File: src/rtl/k_and_s_pkg.sv
// rtl/k_and_s_pkg.sv - shared types and ALU op encodings for the K&S 16-bit processor
package k_and_s_pkg;

  typedef enum logic [3:0] {
    I_NOP    = 4'd0,
    I_LOAD   = 4'd1,
    I_STORE  = 4'd2,
    I_MOVE   = 4'd3,
    I_ADD    = 4'd4,
    I_SUB    = 4'd5,
    I_AND    = 4'd6,
    I_OR     = 4'd7,
    I_BRANCH = 4'd8,
    I_BZERO  = 4'd9,
    I_BNZERO = 4'd10,
    I_BNEG   = 4'd11,
    I_BNNEG  = 4'd12,
    I_HALT   = 4'd13
  } decoded_instruction_type;

  typedef enum logic [3:0] {
    S_FETCH,
    S_DECODE,
    S_LOAD_ADDR,
    S_LOAD_WB,
    S_STORE,
    S_MOVE,
    S_ALU_ADD,
    S_ALU_SUB,
    S_ALU_AND,
    S_ALU_OR,
    S_BRANCH,
    S_HALT
  } ctrl_state_t;

  localparam logic [1:0] OP_ADD = 2'b00;
  localparam logic [1:0] OP_SUB = 2'b01;
  localparam logic [1:0] OP_AND = 2'b10;
  localparam logic [1:0] OP_OR  = 2'b11;

endpackage

File: src/rtl/control_unit_if.sv
// rtl/control_unit_if.sv - decode/flags in, control strobes out, between control unit and data path
interface control_unit_if;
  import k_and_s_pkg::*;

  decoded_instruction_type decoded_instruction;
  logic       zero_op;
  logic       neg_op;
  logic       unsigned_overflow;
  logic       signed_overflow;
  logic       branch;
  logic       pc_enable;
  logic       ir_enable;
  logic       addr_sel;
  logic       c_sel;
  logic [1:0] operation;
  logic       write_reg_enable;
  logic       flags_reg_enable;
  logic       ram_write_enable;
  logic       halt;

  modport master (
    input  decoded_instruction, zero_op, neg_op, unsigned_overflow, signed_overflow,
    output branch, pc_enable, ir_enable, addr_sel, c_sel, operation,
           write_reg_enable, flags_reg_enable, ram_write_enable, halt
  );

  modport slave (
    output decoded_instruction, zero_op, neg_op, unsigned_overflow, signed_overflow,
    input  branch, pc_enable, ir_enable, addr_sel, c_sel, operation,
           write_reg_enable, flags_reg_enable, ram_write_enable, halt
  );

endinterface

File: src/rtl/control_unit.sv
// rtl/control_unit.sv - Moore sequencer driving the K&S data path strobes and RAM write enable
module control_unit
  import k_and_s_pkg::*;
(
  input  logic           clk,
  input  logic           rst_n,
  control_unit_if.master bus
);

  ctrl_state_t state_q, state_d;

  logic       branch_d;
  logic       pc_enable_d;
  logic       ir_enable_d;
  logic       addr_sel_d;
  logic       c_sel_d;
  logic [1:0] operation_d;
  logic       write_reg_enable_d;
  logic       flags_reg_enable_d;
  logic       ram_write_enable_d;
  logic       halt_d;

  // Carry/overflow flags are reserved for future branch types.
  logic unused_flags;
  assign unused_flags = bus.unsigned_overflow ^ bus.signed_overflow;

  always_ff @(posedge clk) begin
    if (!rst_n) begin
      state_q <= S_FETCH;
    end else begin
      state_q <= state_d;
    end
  end

  always_comb begin
    state_d            = state_q;
    branch_d           = 1'b0;
    pc_enable_d        = 1'b0;
    ir_enable_d        = 1'b0;
    addr_sel_d         = 1'b1;
    c_sel_d            = 1'b0;
    operation_d        = OP_ADD;
    write_reg_enable_d = 1'b0;
    flags_reg_enable_d = 1'b0;
    ram_write_enable_d = 1'b0;
    halt_d             = 1'b0;

    case (state_q)
      S_FETCH: begin
        ir_enable_d = 1'b1;
        state_d     = S_DECODE;
      end
      S_DECODE: begin
        pc_enable_d = 1'b1;
        case (bus.decoded_instruction)
          I_LOAD:   state_d = S_LOAD_ADDR;
          I_STORE:  state_d = S_STORE;
          I_MOVE:   state_d = S_MOVE;
          I_ADD:    state_d = S_ALU_ADD;
          I_SUB:    state_d = S_ALU_SUB;
          I_AND:    state_d = S_ALU_AND;
          I_OR:     state_d = S_ALU_OR;
          I_BRANCH: state_d = S_BRANCH;
          I_BZERO:  state_d = bus.zero_op  ? S_BRANCH : S_FETCH;
          I_BNZERO: state_d = !bus.zero_op ? S_BRANCH : S_FETCH;
          I_BNEG:   state_d = bus.neg_op   ? S_BRANCH : S_FETCH;
          I_BNNEG:  state_d = !bus.neg_op  ? S_BRANCH : S_FETCH;
          I_HALT:   state_d = S_HALT;
          default:  state_d = S_FETCH;
        endcase
      end
      // Address phase covers the RAM's synchronous read latency.
      S_LOAD_ADDR: begin
        addr_sel_d = 1'b0;
        state_d    = S_LOAD_WB;
      end
      S_LOAD_WB: begin
        addr_sel_d         = 1'b0;
        c_sel_d            = 1'b1;
        write_reg_enable_d = 1'b1;
        state_d            = S_FETCH;
      end
      S_STORE: begin
        addr_sel_d         = 1'b0;
        ram_write_enable_d = 1'b1;
        state_d            = S_FETCH;
      end
      S_MOVE: begin
        operation_d        = OP_OR;
        write_reg_enable_d = 1'b1;
        state_d            = S_FETCH;
      end
      S_ALU_ADD, S_ALU_SUB, S_ALU_AND, S_ALU_OR: begin
        case (state_q)
          S_ALU_SUB: operation_d = OP_SUB;
          S_ALU_AND: operation_d = OP_AND;
          S_ALU_OR:  operation_d = OP_OR;
          default:   operation_d = OP_ADD;
        endcase
        write_reg_enable_d = 1'b1;
        flags_reg_enable_d = 1'b1;
        state_d            = S_FETCH;
      end
      S_BRANCH: begin
        branch_d    = 1'b1;
        pc_enable_d = 1'b1;
        state_d     = S_FETCH;
      end
      S_HALT: begin
        halt_d  = 1'b1;
        state_d = S_HALT;
      end
      default: state_d = S_FETCH;
    endcase

    // Reset suppresses every strobe, even in the cycle the state is being forced.
    if (!rst_n) begin
      branch_d           = 1'b0;
      pc_enable_d        = 1'b0;
      ir_enable_d        = 1'b0;
      addr_sel_d         = 1'b1;
      c_sel_d            = 1'b0;
      operation_d        = OP_ADD;
      write_reg_enable_d = 1'b0;
      flags_reg_enable_d = 1'b0;
      ram_write_enable_d = 1'b0;
      halt_d             = 1'b0;
    end
  end

  assign bus.branch           = branch_d;
  assign bus.pc_enable        = pc_enable_d;
  assign bus.ir_enable        = ir_enable_d;
  assign bus.addr_sel         = addr_sel_d;
  assign bus.c_sel            = c_sel_d;
  assign bus.operation        = operation_d;
  assign bus.write_reg_enable = write_reg_enable_d;
  assign bus.flags_reg_enable = flags_reg_enable_d;
  assign bus.ram_write_enable = ram_write_enable_d;
  assign bus.halt             = halt_d;

endmodule

File: src/flat_wrapper.sv
// flat-port wrapper written by rule: the top's interface ports become plain ports
module control_unit_flat import k_and_s_pkg::*;
  (clk, rst_n, bus_decoded_instruction, bus_zero_op, bus_neg_op, bus_unsigned_overflow, bus_signed_overflow, bus_branch, bus_pc_enable, bus_ir_enable, bus_addr_sel, bus_c_sel, bus_operation, bus_write_reg_enable, bus_flags_reg_enable, bus_ram_write_enable, bus_halt);
  control_unit_if bus_i ();
  input  logic clk;
  input  logic rst_n;
  input wire logic [$bits(bus_i.decoded_instruction)-1:0] bus_decoded_instruction;
  input wire logic [$bits(bus_i.zero_op)-1:0] bus_zero_op;
  input wire logic [$bits(bus_i.neg_op)-1:0] bus_neg_op;
  input wire logic [$bits(bus_i.unsigned_overflow)-1:0] bus_unsigned_overflow;
  input wire logic [$bits(bus_i.signed_overflow)-1:0] bus_signed_overflow;
  output wire logic [$bits(bus_i.branch)-1:0] bus_branch;
  output wire logic [$bits(bus_i.pc_enable)-1:0] bus_pc_enable;
  output wire logic [$bits(bus_i.ir_enable)-1:0] bus_ir_enable;
  output wire logic [$bits(bus_i.addr_sel)-1:0] bus_addr_sel;
  output wire logic [$bits(bus_i.c_sel)-1:0] bus_c_sel;
  output wire logic [$bits(bus_i.operation)-1:0] bus_operation;
  output wire logic [$bits(bus_i.write_reg_enable)-1:0] bus_write_reg_enable;
  output wire logic [$bits(bus_i.flags_reg_enable)-1:0] bus_flags_reg_enable;
  output wire logic [$bits(bus_i.ram_write_enable)-1:0] bus_ram_write_enable;
  output wire logic [$bits(bus_i.halt)-1:0] bus_halt;
  assign bus_i.decoded_instruction = bus_decoded_instruction;
  assign bus_i.zero_op = bus_zero_op;
  assign bus_i.neg_op = bus_neg_op;
  assign bus_i.unsigned_overflow = bus_unsigned_overflow;
  assign bus_i.signed_overflow = bus_signed_overflow;
  assign bus_branch = bus_i.branch;
  assign bus_pc_enable = bus_i.pc_enable;
  assign bus_ir_enable = bus_i.ir_enable;
  assign bus_addr_sel = bus_i.addr_sel;
  assign bus_c_sel = bus_i.c_sel;
  assign bus_operation = bus_i.operation;
  assign bus_write_reg_enable = bus_i.write_reg_enable;
  assign bus_flags_reg_enable = bus_i.flags_reg_enable;
  assign bus_ram_write_enable = bus_i.ram_write_enable;
  assign bus_halt = bus_i.halt;
  control_unit u_core (.clk(clk), .rst_n(rst_n), .bus(bus_i));
endmodule
File: config.mk
export PLATFORM = ihp-sg13g2
export DESIGN_NAME = control_unit_flat
export DESIGN_NICKNAME = d
export VERILOG_FILES = /design/src/rtl/k_and_s_pkg.sv /design/src/rtl/control_unit_if.sv /design/src/rtl/control_unit.sv /design/src/flat_wrapper.sv
export SDC_FILE = /design/constraint.sdc
export NUM_CORES = 1
export LEC_CHECK = 0
export BUFFER_PORTS_ARGS = -buffer_cell sg13g2_buf_2
export CORE_AREA = 18 18 81 84
export DETAILED_ROUTE_END_ITERATION = 16
export DIE_AREA = 0 0 99 102
export GPL_TIMING_DRIVEN = 0
export PLACE_DENSITY_LB_ADDON = 0.25
export SLEW_MARGIN = 5
export SYNTH_ARGS = -nofsm -noshare
export SYNTH_HDL_FRONTEND = slang
export SYNTH_SLANG_ARGS = --single-unit
File: constraint.sdc
create_clock -name clk -period 1.2 [get_ports clk]
set_clock_uncertainty 0.1 [all_clocks]
set_input_delay 0.12 -clock clk [delete_from_list [all_inputs] [get_ports clk]]
set_output_delay 0.12 -clock clk [all_outputs]
set_load 0.01 [all_outputs]
==> impl_metrics.csv, run 1 <==
group,metric,value,unit
outcome,status,"completed",
setup_path,end_kind,"output pin",
setup_path,worstSetupPathType,"flop to output pin",
timing,period_share,92.0,%
floorplan,die_area,10100,um2
logic_synthesis,synth_simple_gate_area_share,45.0,%
power,p_leak,0.184,uW
route,route.metal4.wl,0,um
cts,numCtsBuffers,3,
global_route,use_metal4,0,%
logic_synthesis,ys_seq_area_share,24.1,%
logic_synthesis,yosys_warnings,1,
min_path,min_path_type,"primary input to flop",
timing,setup_slack,0.0955,ns
floorplan,rows,17,
route,wl_metal2,1.08,mm
logic_synthesis,synth_comb_area_leader,"simple AND/OR/NAND/NOR gates",
timing,tightest_slew,0.170,ns
final_layout,regMostFlops,"u_core.state_q",
place,dp_hpwl,1.60,mm
global_route,grt_use_metal3,4.31,%
timing,holdWs,0.111,ns
place,gp_congestion,0.508,
job,maxCapViolCount,0,
route,drtIter0Drc,20,
logic_synthesis,syn_area_per_cell,12.0,um2
logic_synthesis,yosys.cell_types.count,28,
global_route,grt_start_max_net_pins,9,
place,place_inst,92,
route,wl_per_cell,20.0,um
floorplan,die_x,99,um
logic_synthesis,syn-instance-count,68,
final_layout,fin_cells,97,
timing,rsz0062_at_grt,"false",
logic_synthesis,synth_area,815,um2
global_route,gr-total-overflow,0,
place,portBuffers,17,
timing,min_period,1.10,ns
global_route,metal2_usage,7.15,%
final_layout,largest_reg_flops,4,
cts,cts_tree,"built",
cts,cts_hold_buffers,0,
setup_path,path_max_fanout,8,
setup_path,critical_path_required,0.98,ns
route,route.metal3.wl,860,um
route,antenna_left,0,
final_layout,final_util,26.9,%
floorplan,start_util,20.3,%
timing,setup_viol,0,
final_layout,finalNetCount,109,
place,dp_slack,-0.0352,ns
global_route,grtUsageTotal,2.80,%
final_layout,diodes,0,
route,viasPerCell,5.35,
power,power_density,345,nW/um2
cts,clock_path_buffers,2,
route,drc,0,
floorplan,fp.dieH,102,um
timing,finalHoldViolCount,0,
timing,slew_headroom,93.2,%
timing,max_freq,905,MHz
cts,clock_latency,0.13,ns
global_route,grt_pass1_wl,3.12,mm
logic_synthesis,synth-xor-area-share,1.78,%
final_layout,top_regs,"u_core.state_q x4",
route,vias,519,
cts,htreeDepth,1,
global_route,grt_pass1_vias,547,
cts,root_buffer,"buf_2",
route,drt-pass1-iter-count,3,
logic_synthesis,yosys-mux-area-fraction,0,%
global_route,antenna_found_initial,0,
route,drt_wl_total,1.94,mm
floorplan,io_pins,21,
floorplan,num_tap_cells,0,
timing,drv_fanout,0,
power,peakVddDrop,1.33,mV
setup_path,worstPathArrival,0.88,ns
setup_path,cp-start-kind,"flop",
cts,clkTransAtPathRegs,0.03,ns
timing,report.final.slew_viol_count,0,
final_layout,drive_gt1_share,32.0,%
logic_synthesis,synth-main-ff-cell,"dfrbpq_1",
final_layout,syn2layout_area_growth,32.3,%
logic_synthesis,ys_ff_latch,4,
floorplan,fp.coreArea,4010,um2
global_route,top_usage_layer,"Metal2",
logic_synthesis,synth_compound_area_share,18.7,%
cts,numClockSinks,4,
## synth_stat cells, drive strengths merged, types with 2 or more instances
| cell type | count | area share (%) |
|---|---|---|
| o21ai | 9 | 10 |
| inv | 6 | 4.7 |
| nor2 | 6 | 5.8 |
| nand2 | 5 | 4.5 |
| a21oi | 4 | 4.5 |
| dfrbpq | 4 | 24 |
| buf | 3 | 4.9 |
| nand2b | 3 | 3.3 |
| nand3 | 3 | 3.3 |
| nand3b | 3 | 4.7 |
| nand4 | 3 | 4.0 |
| nor3 | 3 | 4.2 |
| or3 | 3 | 4.7 |
| a22oi | 2 | 2.7 |
| nor4 | 2 | 2.7 |
| or2 | 2 | 2.2 |
## routing by layer
metal	vias up	part of all wire [%]
Metal1	299	-
Metal2	220	56
Metal3	0	44
Metal4	0	0
Metal5	-	0
## per-stage QoR
step / total power, uW / area, um2 / setup TNS [ns]
floorplan: 251 / 836 / 0
global placement: 285 / 991 / 0
detailed placement: 289 / 1020 / -0.0352
CTS: 375 / 1090 / 0
global route: 396 / 1080 / 0
finish: 372 / 1080 / 0
## final timing paths
| path | from | to | slack, ns | depth (start not counted) |
|---|---|---|---|---|
| max | u_core.state_q[0]$_SDFF_PN0_ | bus_write_reg_enable | 0.1 | 5 |
| min | rst_n | u_core.state_q[0]$_SDFF_PN0_ | 0.11 | 3 |
| max reg2reg | u_core.state_q[3]$_SDFF_PN0_ | u_core.state_q[1]$_SDFF_PN0_ | 0.21 | 6 |
| min reg2reg | u_core.state_q[3]$_SDFF_PN0_ | u_core.state_q[0]$_SDFF_PN0_ | 0.26 | 2 |
## layout make-up
class | count | area, um2
Buffer | 2 | 16.3
Multi-Input combinational cell | 54 | 543
Fill cell | 301 | 2930
Sequential cell | 4 | 200
Tie cell | 4 | 29.0
Clock buffer | 3 | 27.2
Timing Repair Buffer | 24 | 225
Inverter | 6 | 38.1
## critical path: stages, from the launching register on
cell      delay, ns
dfrbpq_1       0.19
buf_1          0.10
buf_2          0.13
and4_1         0.18
or3_1          0.08
buf_2          0.08
## cell families after synthesis
family          Yosys count
simple gates             37
compound gates           16
buf+inv                   9
flops                     4
xor+xnor                  1
other cells               1
## layout by cell type (no fill, tap or decap), types with 2 or more instances in the layout
cell type / netlist / layout
o21ai_1: 9 / 9
a21oi_1: 4 / 4
nor2_1: 5 / 5
tiehi: 1 / 4
nand2b_1: 3 / 2
dfrbpq_1: 4 / 2
a22oi_1: 2 / 2
nor4_1: 2 / 2
nand3_1: 3 / 3
nand2_1: 5 / 5
buf_2: 1 / 23
buf_1: 1 / 5
nand4_1: 3 / 3
nor3_1: 2 / 2
or2_1: 2 / 2
nand3b_1: 3 / 3
inv_1: 5 / 5
dfrbpq_2: 0 / 2
or3_1: 3 / 3
## report_power, final
group | switching, uW | internal [uW] | total [uW]
Combinational | 50.6 | 42.8 | 93.5
Sequential | 6.56 | 191 | 198
Clock | 31.6 | 48.7 | 80.4
## repair_timing
| action | 4_1_cts | 5_1_grt |
|---|---|---|
| endpoints found under the setup margin | 6 | 3 |
| pin swaps | 2 | 2 |
| setup buffers | 3 | 0 |
| cloned | 0 | 0 |
| resized for setup | 3 | 5 |
| hold endpoints to repair | 0 | 0 |
No activity file was read; power rests on OpenSTA's default activity.
==> inputs of run 2 (changes only) <==
- CTS_BUF_LIST: default -> sg13g2_buf_8
==> run 2 against run 1 <==
Die area stayed put. Highest routed layer unchanged. Sequential share of layout area fell by 1.3 points. Global-route usage is essentially flat. Final area is 6.4% higher. Non-clock buffer count rose by 2. Combinational power increased by 4.7%. Largest cell class unchanged. Hold slack better by 0.021 ns. Sequential cell count unchanged. Routed wire length shrank 2.0%. Total power grew 41%.
==> impl_metrics.csv, run 2 (synthesized netlist as in run 1, its figures left out) <==
group,metric,value,unit
floorplan,die_area,10100,um2
place,portBuffers,17,
setup_path,rr_worst_depth,7,
cts,numClockSinks,4,
power,peakVddDrop,2.44,mV
final_layout,drive_gt1_share,29.3,%
cts,clock_path_buffers,2,
setup_path,worstSetupPathType,"flop to output pin",
final_layout,layout_common_cells,"buf_2, o21ai_1, buf_1",
setup_path,end_kind,"output pin",
final_layout,mostFrequentLayoutCell,"buf_2",
cts,cts_tree,"built",
floorplan,start_util,20.3,%
final_layout,finalNetCount,111,
floorplan,fp.coreArea,4010,um2
timing,max_freq,866,MHz
route,drtIter0Drc,19,
setup_path,path_buf_inv,3,
route,antenna_left,0,
route,vias,513,
timing,setup_viol,0,
global_route,antenna_found_initial,0,
timing,period_share,96.2,%
final_layout,top_regs,"u_core.state_q x4",
cts,clock_latency,0.12,ns
setup_path,cpPeakStageDelay,0.18,ns
setup_path,cp-start-kind,"flop",
place,dp_hpwl,1.60,mm
route,drt_wl_total,1.91,mm
setup_path,cp.depth,7,
global_route,gr-total-overflow,0,
global_route,grtUsageTotal,2.77,%
timing,drv_fanout,0,
outcome,status,"completed",
place,dp_slack,-0.0352,ns
cts,clkTransAtPathRegs,0.02,ns
route,viasPerCell,5.18,
floorplan,fp.dieH,102,um
final_layout,largest_reg_flops,4,
setup_path,r2r_slack,0.16,ns
timing,setup_slack,0.0451,ns
setup_path,crit_family,"simple AND/OR/NAND/NOR gates",
setup_path,critical_path_required,0.98,ns
cts,htreeDepth,1,
place,gp_congestion,0.508,
global_route,grt_pass1_wl,3.09,mm
floorplan,num_tap_cells,0,
timing,report.final.slew_viol_count,0,
timing,finalHoldViolCount,0,
timing,slew_headroom,93.5,%
timing,min_period,1.15,ns
timing,tightest_slew,0.162,ns
setup_path,worstPathArrival,0.93,ns
cts,numCtsBuffers,3,
setup_path,crit_top_cell,"buf_8",
route,drt-pass1-iter-count,4,
final_layout,regMostFlops,"u_core.state_q",
setup_path,path_max_fanout,8,
power,power_density,457,nW/um2
final_layout,syn2layout_area_growth,40.8,%
cts,root_buffer,"buf_8",
final_layout,diodes,0,
min_path,min_path_type,"primary input to flop",
route,drc,0,
setup_path,cp_cell_sequence,"buf_8, buf_8, nand2b_1, o21ai_1, and3_1, or3_1, buf_2",
power,p_leak,0.183,uW
min_path,worstHoldPathCells,3,
route,wl_per_cell,19.3,um
job,maxCapViolCount,0,
global_route,grt_start_max_net_pins,9,
power,power,524,uW
floorplan,rows,17,
global_route,grt_pass1_vias,545,
floorplan,io_pins,21,
floorplan,die_x,99,um
setup_path,cpMaxStageDelayCell,"dfrbpq_1",
[run 2: routing by layer]
layer	track usage, %	vias to the layer above	wire length [um]
Metal1	-	304	-
Metal3	4.31	0	859
Metal4	0	0	0
Metal2	7.05	209	1050
Metal5	0	-	0
[run 2: final timing paths]
path                                      from                      endpoint
setup / recovery  u_core.state_q[3]$_SDFF_PN0_          bus_write_reg_enable
hold / removal                           rst_n  u_core.state_q[0]$_SDFF_PN0_
setup reg to reg  u_core.state_q[3]$_SDFF_PN0_  u_core.state_q[1]$_SDFF_PN0_
hold reg to reg   u_core.state_q[1]$_SDFF_PN0_  u_core.state_q[0]$_SDFF_PN0_
[run 2: what timing repair did]
item,in CTS,in global routing
hold buffers,0,0
pin swaps,2,2
setup endpoints to repair,5,1
cloned,0,0
gates resized for setup,2,3
setup buffers,2,2
[run 2: final cells by class]
type | instances | area [um2]
timing repair buffer | 25 | 238
inverter | 6 | 38.1
multi-input combinational | 54 | 533
sequential | 4 | 198
tie | 4 | 29.0
buffer | 3 | 39.9
clock buffer | 3 | 70.8
fill | 292 | 2860
[run 2: worst min-delay path: stages]
cell and delay (ns):
buf_2 0.08, nand2b_1 0.07, a21oi_1 0.04
[run 2: report_power, final]
| group | switching (uW) | internal (uW) | total, uW |
|---|---|---|---|
| clock network | 45.7 | 183 | 228 |
| registers | 5.88 | 191 | 197 |
| logic | 51.7 | 46.1 | 97.9 |
| total | 103 | 420 | 524 |
[run 2: metrics by stage]
stage / cell area [um2] / TNS (ns) / instances / utilization [%] / hold WS (ns)
floorplan: 836 / 0 / 71 / - / 0.127
global placement: 991 / 0 / 88 / 24.7 / 0.217
detailed placement: 1020 / -0.0352 / 92 / 25.4 / 0.257
CTS: 1120 / 0 / 97 / 27.9 / 0.134
global route: 1150 / -0.00921 / 99 / 28.6 / 0.154
finish: 1150 / 0 / 99 / 28.6 / 0.132
==> inputs of run 3 (changes only) <==
- PLACE_DENSITY: default -> 0.47
- PLACE_DENSITY_LB_ADDON: 0.25 -> default
==> run 3 against run 2 <==
Maximum frequency increased by 5.1%. Non-clock buffer count down 1. Clock power increased by 2%. Critical path depth fell by 1. Highest routed layer is now Metal4. Core utilization is 0.72 points lower. Critical path type unchanged. Hold slack better by 0.0034 ns. Register-to-register slack improved by 0.05 ns.
==> impl_metrics.csv, run 3 (synthesized netlist as in run 1, its figures left out) <==
group,metric,value,unit
cts,numCtsBuffers,3,
place,place_inst,92,
setup_path,crit_end,"bus_write_reg_enable",
power,peakVddDrop,2.24,mV
global_route,grt_pass1_vias,549,
power,p_leak,0.182,uW
job,maxCapViolCount,0,
setup_path,r2r_slack,0.21,ns
route,top_layer,"Metal4",
power,power_density,470,nW/um2
floorplan,io_pins,21,
route,drt-pass1-iter-count,4,
setup_path,cp_cell_sequence,"buf_8, nand2b_1, o21ai_1, and3_1, or3_1, buf_2",
setup_path,cpPeakStageDelay,0.20,ns
route,antenna_left,0,
final_layout,layout_common_cells,"buf_2, o21ai_1, buf_1",
min_path,min_path_type,"primary input to flop",
final_layout,nFillCells,302,
floorplan,die_area,10100,um2
cts,cts_tree,"built",
setup_path,worstSetupPathType,"flop to output pin",
setup_path,cp.depth,6,
setup_path,cp-start-kind,"flop",
setup_path,critical_path_required,0.98,ns
timing,tightest_slew,0.162,ns
floorplan,rows,17,
setup_path,rr_worst_depth,6,
global_route,gr-total-overflow,0,
setup_path,cpMaxStageDelayCell,"dfrbpq_2",
route,drtIter0Drc,29,
final_layout,finalNetCount,110,
final_layout,drive_gt1_share,28.6,%
final_layout,diodes,0,
final_layout,mostFrequentLayoutCell,"buf_2",
floorplan,die_x,99,um
cts,clock_path_buffers,2,
setup_path,end_kind,"output pin",
final_layout,largest_reg_flops,4,
place,gp_congestion,0.521,
cts,numClockSinks,4,
place,portBuffers,17,
cts,cts_hold_buffers,0,
setup_path,crit_family,"simple AND/OR/NAND/NOR gates",
setup_path,path_buf_inv,2,
route,wl_per_cell,20.8,um
final_layout,syn2layout_area_growth,37.2,%
setup_path,r2r-end,"u_core.state_q[1]$_SDFF_PN0_",
floorplan,fp.dieH,102,um
final_layout,regMostFlops,"u_core.state_q",
setup_path,path_max_fanout,8,
route,route.metal3.wl,966,um
cts,clkTransAtPathRegs,0.02,ns
final_layout,fin_cells,98,
setup_path,r2r-start,"u_core.state_q[3]$_SDFF_PN0_",
global_route,antenna_found_initial,0,
timing,report.final.slew_viol_count,0,
timing,min_period,1.10,ns
route,route.metal4.wl,55,um
global_route,grt_start_max_net_pins,9,
timing,slew_headroom,93.5,%
timing,finalHoldViolCount,0,
route,drt_wl_total,2.04,mm
route,viasPerCell,5.73,
cts,htreeDepth,1,
setup_path,worstPathArrival,0.88,ns
floorplan,start_util,20.3,%
global_route,grtUsageTotal,3.02,%
final_layout,top_regs,"u_core.state_q x4",
timing,rsz0062_at_grt,"false",
timing,period_share,91.5,%
global_route,grt_pass1_wl,3.35,mm
route,wl_metal2,1.02,mm
setup_path,critical_path.startpoint,"u_core.state_q[3]$_SDFF_PN0_",
cts,clock_latency,0.12,ns
route,vias,562,
timing,drv_fanout,0,
floorplan,num_tap_cells,0,
place,dp_hpwl,1.63,mm
timing,finalSetupTns,0,ns
timing,max_freq,910,MHz
timing,setup_viol,0,
floorplan,fp.coreArea,4010,um2
outcome,status,"completed",
route,drc,0,
cts,root_buffer,"buf_8",
==> run 3: cell count changes in the layout (fill, tap and decap cells not counted), sizes merged <==
cell  change
buf       -1
==> run 3: through the flow <==
step / instance area, um2 / utilization [%] / hold slack (ns) / power (uW) / setup slack (ns)
floorplan: 836 / - / 0.127 / 251 / 0.267
global placement: 991 / 24.7 / 0.227 / 285 / 0.146
detailed placement: 1020 / 25.4 / 0.260 / 289 / 0.00326
CTS: 1130 / 28.1 / 0.134 / 529 / 0.0136
global route: 1120 / 27.9 / 0.146 / 548 / 0.0343
finish: 1120 / 27.9 / 0.136 / 525 / 0.101
==> run 3: worst min-delay path, cell delays in order <==
cell and delay [ns]:
buf_2 0.09, nand2b_1 0.07, a21oi_1 0.04
==> run 3: layout make-up <==
cell class / count / area [um2] / area share (%)
flip-flops and latches: 4 / 200 / 17.9
multi-input cells: 54 / 533 / 47.7
repair buffers: 25 / 230 / 20.6
tie cells: 4 / 29.0 / 2.60
clock buffers: 3 / 70.8 / 6.33
plain buffers: 2 / 16.3 / 1.46
inverters: 6 / 38.1 / 3.41
==> run 3: where the power goes <==
| part | total [uW] | switching, uW | internal (uW) |
|---|---|---|---|
| clock | 233 | 49.7 | 183 |
| sequential | 198 | 6.46 | 192 |
| combinational | 93.9 | 51.7 | 42.2 |
==> run 3: timing repair <==
| item | in CTS | in global routing |
|---|---|---|
| gates resized for setup | 2 | 4 |
| setup buffers | 4 | 0 |
| pin swaps | 2 | 3 |
| gates cloned | 0 | 0 |
| endpoints found under the hold margin | 0 | 0 |
| endpoints found under the setup margin | 5 | 3 |
==> run 3: worst min path at each step <==
stage | startpoint | endpoint | cells past startpoint
3_3_place_gp | bus_decoded_instruction[3] | u_core.state_q[2]$_SDFF_PN0_ | 2
6_report | rst_n | u_core.state_q[0]$_SDFF_PN0_ | 3
4_1_cts | rst_n | u_core.state_q[0]$_SDFF_PN0_ | 3
3_5_place_dp | rst_n | u_core.state_q[0]$_SDFF_PN0_ | 3
2_1_floorplan | rst_n | u_core.state_q[0]$_SDFF_PN0_ | 2
5_1_grt | rst_n | u_core.state_q[0]$_SDFF_PN0_ | 3
==> run 3: routing by layer <==
metal	vias up	global-route usage, %
Metal4	0	0
Metal5	-	0
Metal3	17	4.53
Metal1	298	-
Metal2	247	7.90
